$ cat src/rtl/nn_pkg.sv
// rtl/nn_pkg.sv - shared types, weight RAM map and FSM states for the NN training datapath
package nn_pkg;

  typedef logic signed [9:0] weight_t;
  typedef logic [9:0]        act_t;

  localparam logic [6:0] W_BASE_OUT0 = 7'd50;
  localparam logic [6:0] W_BASE_OUT1 = 7'd55;
  localparam logic [6:0] W_BASE_OUT2 = 7'd60;

  localparam int N_HID = 5;
  localparam int N_OUT = 3;

  typedef enum logic [2:0] {
    S_IDLE,
    S_READ,
    S_WAIT,
    S_CALC,
    S_WRITE,
    S_DONE
  } wu_state_t;

endpackage

$ cat src/rtl/weight_step_alu.sv
// rtl/weight_step_alu.sv - w_new = sat(w -/+ (delta*out >> (10+LR_SHIFT))), purely combinational
module weight_step_alu
  import nn_pkg::*;
#(
  parameter int LR_SHIFT = 3
) (
  input  logic [9:0] i_w,
  input  logic [9:0] i_delta_mag,
  input  logic       i_delta_sign,
  input  logic [9:0] i_out_cal,
  output logic [9:0] o_w_new
);

  logic [19:0]        w_prod;
  logic [9:0]         w_step;
  logic signed [11:0] w_w_ext;
  logic signed [11:0] w_sum;

  assign w_prod  = {10'd0, i_delta_mag} * {10'd0, i_out_cal};
  // Q2.7 x Q0.10 is Q2.17; dropping 10 bits lands back on Q2.7 before eta scaling
  assign w_step  = 10'(w_prod >> (10 + LR_SHIFT));
  assign w_w_ext = {{2{i_w[9]}}, i_w};
  assign w_sum   = i_delta_sign ? (w_w_ext + {2'b00, w_step})
                                : (w_w_ext - {2'b00, w_step});

  always_comb begin
    if (w_sum > 12'sd511)
      o_w_new = 10'b01_1111_1111;
    else if (w_sum < -12'sd512)
      o_w_new = 10'b10_0000_0000;
    else
      o_w_new = w_sum[9:0];
  end

endmodule

$ cat src/rtl/weight_update.sv
// rtl/weight_update.sv - read-modify-write update of the 15 output-layer weights
// Four cycles per weight (READ, WAIT, CALC, WRITE) followed by a one-cycle DONE.
module weight_update
  import nn_pkg::*;
#(
  parameter int LR_SHIFT = 3
) (
  input  logic                   i_clock,
  input  logic                   i_rst,
  input  logic                   i_start,
  input  logic [N_OUT*10-1:0]    i_delta_mag,
  input  logic [N_OUT-1:0]       i_delta_sign,
  input  logic [N_HID*10-1:0]    i_out_cal,
  output logic [6:0]             o_ram_addr,
  output logic                   o_ram_we,
  output logic [9:0]             o_ram_wdata,
  input  logic [9:0]             i_ram_rdata,
  output logic                   o_busy,
  output logic                   o_done
);

  localparam logic [2:0] LAST_I = 3'(N_HID - 1);
  localparam logic [1:0] LAST_N = 2'(N_OUT - 1);

  wu_state_t        r_state, w_next;
  logic [1:0]       r_n;
  logic [2:0]       r_i;
  logic [9:0]       r_dm [N_OUT];
  logic [N_OUT-1:0] r_ds;
  act_t             r_oc [N_HID];
  logic [9:0]       r_w, r_w_new, w_alu;
  logic [6:0]       w_base, w_addr;

  weight_step_alu #(.LR_SHIFT(LR_SHIFT)) u_alu (
    .i_w          (r_w),
    .i_delta_mag  (r_dm[r_n]),
    .i_delta_sign (r_ds[r_n]),
    .i_out_cal    (r_oc[r_i]),
    .o_w_new      (w_alu)
  );

  always_comb begin
    case (r_n)
      2'd1:    w_base = W_BASE_OUT1;
      2'd2:    w_base = W_BASE_OUT2;
      default: w_base = W_BASE_OUT0;
    endcase
  end

  assign w_addr = w_base + {4'd0, r_i};

  // Outputs decode straight from state so a reset drops the write strobe without waiting for a clock
  always_comb begin
    w_next      = r_state;
    o_ram_addr  = 7'd0;
    o_ram_we    = 1'b0;
    o_ram_wdata = 10'd0;
    o_busy      = 1'b1;
    o_done      = 1'b0;
    case (r_state)
      S_IDLE: begin
        o_busy = 1'b0;
        if (i_start) w_next = S_READ;
      end
      S_READ: begin
        o_ram_addr = w_addr;
        w_next     = S_WAIT;
      end
      S_WAIT: begin
        o_ram_addr = w_addr;
        w_next     = S_CALC;
      end
      S_CALC: begin
        o_ram_addr = w_addr;
        w_next     = S_WRITE;
      end
      S_WRITE: begin
        o_ram_addr  = w_addr;
        o_ram_we    = 1'b1;
        o_ram_wdata = r_w_new;
        w_next      = (r_i == LAST_I && r_n == LAST_N) ? S_DONE : S_READ;
      end
      S_DONE: begin
        o_done = 1'b1;
        w_next = S_IDLE;
      end
      default: begin
        o_busy = 1'b0;
        w_next = S_IDLE;
      end
    endcase
  end

  always_ff @(posedge i_clock or posedge i_rst) begin
    if (i_rst) begin
      r_state <= S_IDLE;
      r_n     <= 2'd0;
      r_i     <= 3'd0;
      r_ds    <= '0;
      r_w     <= 10'd0;
      r_w_new <= 10'd0;
      for (int k = 0; k < N_OUT; k++) r_dm[k] <= 10'd0;
      for (int k = 0; k < N_HID; k++) r_oc[k] <= 10'd0;
    end else begin
      r_state <= w_next;
      case (r_state)
        S_IDLE: begin
          if (i_start) begin
            r_n  <= 2'd0;
            r_i  <= 3'd0;
            r_ds <= i_delta_sign;
            for (int k = 0; k < N_OUT; k++) r_dm[k] <= i_delta_mag[k*10 +: 10];
            for (int k = 0; k < N_HID; k++) r_oc[k] <= i_out_cal[k*10 +: 10];
          end
        end
        S_WAIT:  r_w     <= i_ram_rdata;
        S_CALC:  r_w_new <= w_alu;
        S_WRITE: begin
          if (r_i != LAST_I) begin
            r_i <= r_i + 3'd1;
          end else if (r_n != LAST_N) begin
            r_i <= 3'd0;
            r_n <= r_n + 2'd1;
          end
        end
        default: ;
      endcase
    end
  end

endmodule

$ cat config.mk
export PLATFORM = ihp-sg13g2
export DESIGN_NAME = weight_update
export DESIGN_NICKNAME = d
export VERILOG_FILES = /design/src/rtl/nn_pkg.sv /design/src/rtl/weight_step_alu.sv /design/src/rtl/weight_update.sv
export SDC_FILE = /design/constraint.sdc
export NUM_CORES = 1
export LEC_CHECK = 0
export ABC_AREA = 1
export BUFFER_PORTS_ARGS = -buffer_cell sg13g2_buf_4
export CELL_PAD_IN_SITES_DETAIL_PLACEMENT = 1
export CELL_PAD_IN_SITES_GLOBAL_PLACEMENT = 1
export CORE_MARGIN = 25
export CORE_UTILIZATION = 40
export CTS_CLUSTER_DIAMETER = 150
export DETAILED_ROUTE_END_ITERATION = 10
export GPL_TIMING_DRIVEN = 0
export PLACE_DENSITY_LB_ADDON = 0.12
export SLEW_MARGIN = 20
export SYNTH_ARGS = -nofsm -noshare
export SYNTH_HDL_FRONTEND = slang
export SYNTH_SLANG_ARGS = --single-unit
export TNS_END_PERCENT = 50
$ cat constraint.sdc
create_clock -name i_clock -period 4.35 [get_ports i_clock]
set_input_delay 0.87 -clock i_clock [delete_from_list [all_inputs] [get_ports i_clock]]
set_output_delay 0.87 -clock i_clock [all_outputs]
set_load 0.01 [all_outputs]
==> results of run 1 <==
Yosys cell counts:
cell | number | area (um2)
inv_2 | 10 | 72.58
buf_1 | 25 | 181.4
inv_4 | 3 | 32.66
nand2_1 | 387 | 2809
a21o_1 | 6 | 76.20
nor2b_2 | 3 | 38.10
buf_16 | 1 | 45.36
nor3_1 | 4 | 36.29
xnor2_1 | 40 | 580.6
nor2b_1 | 16 | 145.2
a21oi_2 | 8 | 116.1
nand2_2 | 45 | 489.9
nand2b_2 | 3 | 43.55
dfrbpq_1 | 111 | 5438
or2_1 | 1 | 9.072
buf_2 | 9 | 81.65
nor2_2 | 14 | 152.4
nand3b_1 | 8 | 101.6
a21oi_1 | 91 | 825.6
buf_8 | 2 | 47.17
xor2_1 | 43 | 624.2
nand3_1 | 136 | 1234
o21ai_1 | 43 | 390.1
nand2b_1 | 21 | 190.5
and2_1 | 9 | 81.65
buf_4 | 14 | 203.2
nor4_1 | 1 | 10.89
a221oi_1 | 1 | 14.52
a22oi_1 | 26 | 282.1
nor2_1 | 179 | 1299
mux2_1 | 56 | 1016
nand4_1 | 5 | 54.43
inv_1 | 173 | 941.7
layout make-up:
class,instances,area (um2),area share
multi-input cells,1146,11170,0.4778
flip-flops and latches,111,5443,0.2328
repair buffers,377,4208,0.1799
inverters,186,1154,0.04934
clock buffers,17,749.3,0.03204
plain buffers,48,651.4,0.02785
clock inverters,1,5.443,0.0002328
metal layers:
layer   share of wire  routed length [um]  vias up  GRT usage
Metal1              -                   -     5602          -
Metal3           0.43               20960      170     0.1469
Metal4          0.023                1117        0   0.001766
Metal5              0                   0        -          0
Metal2           0.55               27130     4870     0.2406
stage by stage:
stage / TNS [ns] / util / instances / power (mW) / area (um2)
final: -1.306 / 0.5375 / 1886 / 2.291 / 23390
after global routing: -6.496 / 0.5375 / 1886 / 2.353 / 23390
after CTS: -0.01190 / 0.5304 / 1853 / 2.302 / 23080
after detailed placement: -9.616 / 0.4537 / 1665 / 1.435 / 19740
after global placement: -1.935 / 0.4444 / 1609 / 1.436 / 19330
after floorplan: 0 / - / 1494 / 1.381 / 17670
sequential cells by signal (all words and copies together) (netlist names):
name and cells:
r_w 10, r_state 3, r_w_new 10, r_dm 30
r_ds 3, r_n 2, r_oc 50, r_i 3
logic make-up (layout without fill, tap and decap cells):
| kind of cell | after synthesis | in the layout | share of synthesized area |
|---|---|---|---|
| DFF | 111 | 111 | 0.3078 |
| AOI/OAI and AO/OA | 175 | 175 | 0.09650 |
| xor gates and xnor gates | 83 | 83 | 0.06820 |
| buffers and inverters | 237 | 629 | 0.09090 |
| muxes | 56 | 56 | 0.05752 |
| and+or+nand+nor | 832 | 832 | 0.3790 |
power by group:
group | total (mW) | internal (mW) | switching [mW]
Sequential | 1.34 | 1.34 | 0.00243
Clock | 0.864 | 0.552 | 0.311
Combinational | 0.0853 | 0.0513 | 0.0337
tightest hold or removal path, stage by stage (launching register included):
cell and delay, ns:
dfrbpq_1 0.17, inv_1 0.04, a21oi_1 0.05
what timing repair did:
item / in CTS / in global routing
endpoints found under the setup margin: 10 / 10
gates resized for setup: 245 / 34
setup buffers: 174 / 42
hold endpoints to repair: 0 / 0
pin swaps: 129 / 81
cloned: 0 / 0
final timing paths:
| path | from | end | slack (ns) | cells past startpoint |
|---|---|---|---|---|
| min in group asynchronous | i_rst | r_oc[6]$_DFFE_PP0P_ | 1.01 | 3 |
| worst min-delay path | r_dm[26]$_DFFE_PP0P_ | r_dm[26]$_DFFE_PP0P_ | 0.29 | 2 |
| max in group asynchronous | i_rst | r_dm[1]$_DFFE_PP0P_ | 2.55 | 6 |
| worst max-delay path | r_i[0]$_DFFE_PP0P_ | r_w_new[8]$_DFFE_PP0P_ | -0.16 | 50 |
| worst max register to register | r_i[0]$_DFFE_PP0P_ | r_w_new[8]$_DFFE_PP0P_ | -0.16 | 50 |
| worst min register to register | r_dm[26]$_DFFE_PP0P_ | r_dm[26]$_DFFE_PP0P_ | 0.29 | 2 |
==> out/metrics.yaml, run 1 <==
clock_network:
  cts_tree: "done"
  clk_pin_slew_ns: 0.03
  cts.sinks: 111
  cts.htree.levels: 4
  cts_made_buffers: 17
  cts_hold_buf: 0
  clock_latency_ns: 0.31
  clock-root-buffer: "buf_8"
  cts_buffer_depth: 2
global_route:
  overflow: 0
  antenna_found_initial: 0
  grt_max_degree: 17
  grt_pass1_wl_mm: 76.33
  grt_pass1_vias: 11236
  grtUsageTotal: 0.09486
route:
  drtAntennaViolNets: 0
  drt-vias-per-instance: 5.643
  drc: 0
  wl_per_cell_um: 26.09
  wirelength_mm: 49.21
  first_pass_iters: 4
  drt_iter0_drc: 531
  vias: 10642
power:
  static-leakage-power_nw: 1215
  peakVddDrop_v: 0.005791
  power_density_nw_per_um2: 97.95
timing:
  hold_viol_final: 0
  drv_fanout: 1
  rsz0062_at_grt: "yes"
  worst_pin_slew_ns: 0.3590
  min_period_ns: 4.510
  setup_viol: 10
  drv_slew: 0
  fin_crit_sh: 1.037
  fin_skew_ns: 0.01720
  relSlewSlack: 0.8568
  max_freq_mhz: 221.7
  setup_ws_ns: -0.1601
  holdWs_ns: 0.2923
final_layout:
  drive_gt1_frac: 0.2423
  syn2layout_area_growth_pct: 32.38
  final_common_cell: "nand2_1"
  num-nets-final: 1983
  diodes: 0
  layout_common_cells: "nand2_1 (291), buf_1 (235), inv_1 (157)"
  nFillCells: 3244
setup_path:
  critical_path.max_stage_delay_ns: 0.21
  crit_fanout: 8
  path_class: "reg2reg"
  cp_data_required_time_ns: 4.52
  start_kind: "register"
  critPathBufInv: 10
  critical-path-top-delay-family: "simple AND/OR/NAND/NOR gates"
  cp.arrival_ns: 4.68
  crit_top_cell: "nand2_2"
  cp_slowest_cell: "dfrbpq_2"
  worstSetupEndpointType: "register"
synth:
  seq_area_frac_synth: 0.3078
  synthesis.area_um2: 17660
  syn-num-nets: 1590
  ys_seq_elements: 111
  ys_warn_count: 1
  syn_inst: 1494
  synth_cell_type_count: 33
  syn_avg_cell_area_um2: 11.82
die:
  design.die.area_um2: 67680
  die_w_um: 260.2
  pin_count: 116
  num_rows: 55
  core_area_um2: 43510
  die_h_um: 260.2
  n_tap_cell: 0
  start_util: 0.4060
place:
  gp_congestion: 0.5313
  portBuffers: 115
  dp_hpwl_mm: 36.85
  place_worst_setup_slack_ns: -1.032
outcome:
  status: "finished with violations"
  violations: "max-fanout violations, negative setup slack"
job:
  drv_cap: 0
worst_hold_path:
  worst_hold_path_type: "reg2reg"
Note: power is estimated with default switching activity, not from simulation.
==> run 2: changes to the inputs <==
--- a/config.mk
+++ b/config.mk
@@ -10,7 +10,7 @@
 export CELL_PAD_IN_SITES_DETAIL_PLACEMENT = 1
 export CELL_PAD_IN_SITES_GLOBAL_PLACEMENT = 1
 export CORE_MARGIN = 25
-export CORE_UTILIZATION = 40
+export CORE_UTILIZATION = 46
 export CTS_CLUSTER_DIAMETER = 150
 export DETAILED_ROUTE_END_ITERATION = 10
 export GPL_TIMING_DRIVEN = 0
==> run 2 against run 1 <==
  * The run still ends with max-fanout violations, negative setup slack unresolved
  * Clock-buffer cell count is the same
  * Core utilization grew 7.0 points
  * Register-to-register slack lost 0.08 ns
  * Clock power is essentially flat
  * Die area shrank 11%
  * Non-clock buffer count shrank 39
  * Sequential power is essentially flat
  * Sequential share of layout area grew 0.49 points
  * Cell count shrank 2.1%
  * Global-route usage grew 0.78 points
  * Critical path type unchanged
  * Largest cell class unchanged
  * Largest power group unchanged
==> out/metrics.yaml, run 2 (same netlist as run 1, synthesis figures left out) <==
outcome:
  status: "finished with violations"  # unchanged
  violations: "max-fanout violations, negative setup slack"  # unchanged
final_layout:
  num-nets-final: 1944  # was 1983
  largestRegisters: "r_oc x50, r_dm x30"  # unchanged
  diodes: 0  # unchanged
  syn2layout_area_growth_pct: 29.62  # was 32.38%
  final_common_cell: "nand2_1"  # unchanged
  utilization: 0.6080  # was 0.5375
  layout_common_cells: "nand2_1 (290), buf_1 (195), inv_1 (161)"  # was nand2_1 (291), buf_1 (235), inv_1 (157)
  seqCellArea_um2: 5441  # was 5443 um2
  nFillCells: 2783  # was 3244
  regMostFlops: "r_oc"  # unchanged
  multi_input_area_um2: 11160  # was 11170 um2
  largest_reg_flops: 50  # unchanged
  drive_gt1_frac: 0.2436  # was 0.2423
setup_path:
  r2r_slack_ns: -0.24  # was -0.16 ns
  cp_data_required_time_ns: 4.52  # about the same
  timing.rr.end: "r_w_new[8]$_DFFE_PP0P_"  # unchanged
  critical_path.max_stage_delay_ns: 0.20  # was 0.21 ns
  worstSetupEndpointType: "register"  # unchanged
  path_class: "reg2reg"  # unchanged
  start_kind: "register"  # unchanged
  crit_top_cell: "nand2_2"  # unchanged
  ff2ff_path_depth: 55  # was 50
  crit_fanout: 8  # unchanged
  cp_slowest_cell: "dfrbpq_2"  # unchanged
  cp.arrival_ns: 4.76  # was 4.68 ns
  crit_path_start: "r_i[1]$_DFFE_PP0P_"  # was r_i[0]$_DFFE_PP0P_
  reg2reg_from: "r_i[1]$_DFFE_PP0P_"  # was r_i[0]$_DFFE_PP0P_
die:
  core_area_um2: 37660  # was 43510 um2
  num_rows: 51  # was 55
  n_tap_cell: 0  # unchanged
  die_w_um: 246.0  # was 260.2 um
  design.die.area_um2: 60500  # was 67680 um2
  die_h_um: 246.0  # was 260.2 um
  start_util: 0.4690  # was 0.4060
  pin_count: 116  # unchanged
timing:
  relSlewSlack: 0.8629  # was 0.8568
  min_period_ns: 4.587  # was 4.510 ns
  rsz0062_at_grt: "yes"  # unchanged
  worst_pin_slew_ns: 0.3439  # was 0.3590 ns
  hold_viol_final: 0  # unchanged
  fin_crit_sh: 1.054  # was 1.037
  setup_viol: 10  # unchanged
  setup_ws_ns: -0.2368  # was -0.1601 ns
  tns_ns: -1.812  # was -1.306 ns
  drv_slew: 0  # unchanged
  fin_skew_ns: 0.008232  # was 0.01720 ns
  max_freq_mhz: 218.0  # was 221.7 MHz
  drv_fanout: 1  # unchanged
route:
  drt_iter0_drc: 512  # was 531
  wl_per_cell_um: 26.64  # was 26.09 um
  drtAntennaViolNets: 0  # unchanged
  drt-vias-per-instance: 5.872  # was 5.643
  first_pass_iters: 5  # was 4
  vias: 10845  # was 10642
  wirelength_mm: 49.21  # about the same
  drc: 0  # unchanged
clock_network:
  cts.sinks: 111  # unchanged
  cts.htree.levels: 4  # unchanged
  cts_tree: "done"  # unchanged
  cts_hold_buf: 0  # unchanged
  clock-root-buffer: "buf_8"  # unchanged
  cts_buffer_depth: 2  # unchanged
  clock_latency_ns: 0.30  # was 0.31 ns
  cts_made_buffers: 17  # unchanged
  clk_pin_slew_ns: 0.03  # about the same
global_route:
  grt_max_degree: 17  # unchanged
  grt_pass1_vias: 11068  # was 11236
  grt_pass1_wl_mm: 74.29  # was 76.33 mm
  grtUsageTotal: 0.1027  # was 0.09486
  overflow: 0  # unchanged
  antenna_found_initial: 0  # unchanged
power:
  static-leakage-power_nw: 860.3  # was 1215 nW
  peakVddDrop_v: 0.003691  # was 0.005791 V
  power_density_nw_per_um2: 99.85  # was 97.95 nW/um2
worst_hold_path:
  min_to: "r_oc[10]$_DFFE_PP0P_"  # was r_dm[26]$_DFFE_PP0P_
  hold_start: "r_oc[10]$_DFFE_PP0P_"  # was r_dm[26]$_DFFE_PP0P_
  min_path_cells: 2  # unchanged
  worst_hold_path_type: "reg2reg"  # unchanged
place:
  gp_congestion: 0.5425  # was 0.5313
  portBuffers: 115  # unchanged
  dp_hpwl_mm: 36.09  # was 36.85 mm
job:
  drv_cap: 0  # unchanged
==> run 2: per-layer routing <==
layer,wire length (um),share of wire,up-vias,global-route usage
Metal2,26520,0.54,5005,0.2604
Metal5,159,0.0032,-,0
Metal1,-,-,5534,-
Metal3,20370,0.41,292,0.1583
Metal4,2157,0.044,14,0.002608
==> run 2: repair_timing <==
item	in CTS	in global routing
endpoints found under the setup margin	10	10
resized for setup	176	74
setup buffers	132	44
endpoints found under the hold margin	0	0
pin swaps	101	108
==> run 2: layout make-up <==
cell class	instances	area share
Multi-Input combinational cell	1146	0.4875
Clock buffer	17	0.03273
Inverter	186	0.04945
Sequential cell	111	0.2376
Timing Repair Buffer	339	0.1675
Buffer	47	0.02496
Clock inverter	1	0.0002377
==> run 2: report_power, final <==
part / internal (mW) / switching (mW)
combinational: 0.0500 / 0.0329
clock: 0.552 / 0.310
sequential: 1.34 / 0.00229
==> run 2: worst max-delay path by stage <==
stage          cells past startpoint  slack (ns)                      to
2_1_floorplan                     37        0.57  r_w_new[8]$_DFFE_PP0P_
3_3_place_gp                      46       -0.15  r_w_new[8]$_DFFE_PP0P_
3_5_place_dp                      49       -0.93  r_w_new[8]$_DFFE_PP0P_
4_1_cts                           47       0.004  r_w_new[8]$_DFFE_PP0P_
5_1_grt                           50       -0.65  r_w_new[8]$_DFFE_PP0P_
6_report                          55       -0.24  r_w_new[8]$_DFFE_PP0P_
==> run 2: metrics by stage <==
step                hold WS [ns]  cells  instance area (um2)  power [mW]  worst slack [ns]
global placement          0.2795   1609                19330       1.435           -0.1501
global route              0.3128   1847                22900       2.337           -0.6502
detailed placement        0.2851   1663                19730       1.434           -0.9323
floorplan                 0.2668   1494                17670       1.381            0.5668
CTS                       0.2939   1809                22330       2.290          0.003838
finish                    0.2964   1847                22900       2.286           -0.2368
==> run 2: worst max-delay path: cells and delay by family (launching register included) <==
kind                   cells  cell delay, ns
AND/OR/NAND/NOR           32            2.23
buffers and inverters     18            1.31
XOR/XNOR                   3            0.47
AO/OA/AOI/OAI              2            0.24
flip-flops                 1            0.20
==> run 3: changes to the inputs <==
--- a/config.mk
+++ b/config.mk
@@ -9,7 +9,7 @@
 export BUFFER_PORTS_ARGS = -buffer_cell sg13g2_buf_4
 export CELL_PAD_IN_SITES_DETAIL_PLACEMENT = 1
 export CELL_PAD_IN_SITES_GLOBAL_PLACEMENT = 1
-export CORE_MARGIN = 25
+export CORE_MARGIN = 24
 export CORE_UTILIZATION = 46
 export CTS_CLUSTER_DIAMETER = 150
 export DETAILED_ROUTE_END_ITERATION = 10
==> run 3 against run 2 <==
  * The flow still finishes with violations (max-fanout violations, negative setup slack)
  * Highest routed layer unchanged
  * Critical path depth fell by 5
  * Global-route usage grew 1.2 points
  * First-iteration DRC count increased by 21%
  * Largest power group unchanged
  * Flip-flop and latch count did not move
  * Non-clock buffer count is 67 higher
  * Sequential share of layout area is 0.72 points lower
  * Via count up 4.2%
  * Register-to-register slack got worse by 0.11 ns
  * Fmax fell by 2.2%
  * Clock skew increased by 0.0038 ns
  * Critical path type unchanged
==> out/metrics.yaml, run 3 (same netlist as run 1, synthesis figures left out) <==
die:
  die_h_um: 244.0  # was 246.0 um
  n_tap_cell: 0  # unchanged
  pin_count: 116  # unchanged
  num_rows: 51  # unchanged
  core_area_um2: 37750  # was 37660 um2
  start_util: 0.4679  # was 0.4690
  die_w_um: 244.0  # was 246.0 um
  design.die.area_um2: 59520  # was 60500 um2
timing:
  setup_viol: 10  # unchanged
  drv_fanout: 1  # unchanged
  min_period_ns: 4.692  # was 4.587 ns
  hold_viol_final: 0  # unchanged
  max_freq_mhz: 213.1  # was 218.0 MHz
  worst_pin_slew_ns: 0.3461  # was 0.3439 ns
  fin_crit_sh: 1.079  # was 1.054
  relSlewSlack: 0.8620  # was 0.8629
  fin_skew_ns: 0.01202  # was 0.008232 ns
  setup_ws_ns: -0.3419  # was -0.2368 ns
  rsz0062_at_grt: "yes"  # unchanged
  drv_slew: 0  # unchanged
place:
  portBuffers: 115  # unchanged
  dp.cells: 1663  # unchanged
  place_worst_setup_slack_ns: -0.9841  # was -0.9323 ns
  gp_congestion: 0.5495  # was 0.5425
  dp_hpwl_mm: 36.28  # was 36.09 mm
route:
  first_pass_iters: 5  # unchanged
  drc: 0  # unchanged
  drtAntennaViolNets: 0  # unchanged
  vias: 11298  # was 10845
  drt-vias-per-instance: 5.903  # was 5.872
  wirelength_mm: 53.39  # was 49.21 mm
  drt_iter0_drc: 619  # was 512
  wl_per_cell_um: 27.89  # was 26.64 um
setup_path:
  worstSetupEndpointType: "register"  # unchanged
  crit_fanout: 8  # unchanged
  cp_data_required_time_ns: 4.53  # was 4.52 ns
  critPathBufInv: 17  # was 18
  crit_top_cell: "nand2_2"  # unchanged
  crit_path_start: "r_i[0]$_DFFE_PP0P_"  # was r_i[1]$_DFFE_PP0P_
  reg2reg_from: "r_i[0]$_DFFE_PP0P_"  # was r_i[1]$_DFFE_PP0P_
  critical_path.max_stage_delay_ns: 0.20  # about the same
  cp.arrival_ns: 4.87  # was 4.76 ns
  critical-path-top-delay-family: "simple AND/OR/NAND/NOR gates"  # unchanged
  path_class: "reg2reg"  # unchanged
  cp_slowest_cell: "dfrbpq_2"  # unchanged
  start_kind: "register"  # unchanged
global_route:
  grt_pass1_vias: 11471  # was 11068
  overflow: 0  # unchanged
  grt_pass1_wl_mm: 78.98  # was 74.29 mm
  grt_max_degree: 17  # unchanged
  grtUsageTotal: 0.1147  # was 0.1027
  antenna_found_initial: 0  # unchanged
clock_network:
  cts.sinks: 111  # unchanged
  cts_made_buffers: 17  # unchanged
  clk_pin_slew_ns: 0.03  # about the same
  clock_latency_ns: 0.31  # was 0.30 ns
  cts_buffer_depth: 2  # unchanged
  cts.htree.levels: 4  # unchanged
  cts_tree: "done"  # unchanged
  cts_hold_buf: 0  # unchanged
  clock-root-buffer: "buf_8"  # unchanged
power:
  power.switching_mw: 0.3583  # was 0.3454 mW
  power_frac_clock: 0.380  # was 0.377
  switching_share: 0.1558  # was 0.1511
  power.internal_mw: 1.941  # was 1.940 mW
  power_frac_comb: 0.037  # was 0.036
  static-leakage-power_nw: 814.4  # was 860.3 nW
  peakVddDrop_v: 0.003381  # was 0.003691 V
  power_density_nw_per_um2: 97.35  # was 99.85 nW/um2
  p_seq_frac: 0.583  # was 0.586
final_layout:
  num-nets-final: 2011  # was 1944
  final_common_cell: "nand2_1"  # unchanged
  drive_gt1_frac: 0.2534  # was 0.2436
  syn2layout_area_growth_pct: 33.74  # was 29.62%
  layout_common_cells: "nand2_1 (265), buf_1 (260), nand2_2 (167)"  # was nand2_1 (290), buf_1 (195), inv_1 (161)
  largestRegisters: "r_oc x50, r_dm x30"  # unchanged
  largest_reg_flops: 50  # unchanged
  utilization: 0.6258  # was 0.6080
  finalNonFillerCells: 1914  # was 1847
  regMostFlops: "r_oc"  # unchanged
  diodes: 0  # unchanged
outcome:
  status: "finished with violations"  # unchanged
  violations: "max-fanout violations, negative setup slack"  # unchanged
worst_hold_path:
  worst_hold_path_type: "reg2reg"  # unchanged
  hold_start: "r_dm[2]$_DFFE_PP0P_"  # was r_oc[10]$_DFFE_PP0P_
job:
  drv_cap: 0  # unchanged
## run 3: cell types whose count changed in the layout (fill, tap and decap cells not counted), sizes merged
cell  previous run  this run
buf            403       470
## run 3: worst reg2reg max path, delay by kind of cell, from the launching register on
kind | cells | stage delay, ns
DFF | 1 | 0.20
and+or+nand+nor | 24 | 1.83
buffers and inverters | 17 | 1.36
AOI/OAI and AO/OA | 3 | 0.30
xor gates and xnor gates | 6 | 0.90
## run 3: metrics by stage
step | power [mW] | cell area, um2 | hold WS [ns] | setup TNS, ns
after floorplan | 1.381 | 17670 | 0.2668 | 0
after global placement | 1.436 | 19330 | 0.2798 | -1.390
after detailed placement | 1.434 | 19730 | 0.2812 | -9.244
after CTS | 2.299 | 22850 | 0.2944 | -0.1062
after global routing | 2.355 | 23630 | 0.3119 | -7.288
final | 2.300 | 23630 | 0.3019 | -3.165
## run 3: power by group through the flow
stage / logic [mW] / clock network, mW / registers (mW)
2_1_floorplan: 0.0229 / 0 / 1.36
3_3_place_gp: 0.0745 / 0 / 1.36
3_5_place_dp: 0.0816 / 0 / 1.35
4_1_cts: 0.0831 / 0.875 / 1.34
5_1_grt: 0.0913 / 0.924 / 1.34
6_report: 0.0851 / 0.874 / 1.34
## run 3: repair_timing
item                                    4_1_cts  5_1_grt
pin swaps                                   116      124
endpoints found under the setup margin       10       11
resized for setup                           197       94
setup buffers                               187       66
## run 3: path summary, 6_finish.rpt
kind                            cells past startpoint                endpoint  slack, ns
worst max-delay path                               50  r_w_new[7]$_DFFE_PP0P_      -0.34
max in group asynchronous                           6    r_dm[16]$_DFFE_PP0P_       2.42
worst min register to register                      2     r_dm[2]$_DFFE_PP0P_       0.30
worst max register to register                     50  r_w_new[7]$_DFFE_PP0P_      -0.34
min in group asynchronous                           4    r_oc[33]$_DFFE_PP0P_       1.18
worst min-delay path                                2     r_dm[2]$_DFFE_PP0P_       0.30
## run 3: cell type report
class	count	area [um2]
Sequential cell	111	5443
Clock inverter	1	5.443
Inverter	186	1129
Timing Repair Buffer	403	4333
Clock buffer	17	749.3
Multi-Input combinational cell	1146	11270
Fill cell	2803	14130
Buffer	50	691.3
## run 3: metal layers
| metal | wire, um | global-route usage |
|---|---|---|
| Metal5 | 48 | 0 |
| Metal4 | 2650 | 0.009039 |
| Metal3 | 21740 | 0.1715 |
| Metal2 | 28960 | 0.2918 |
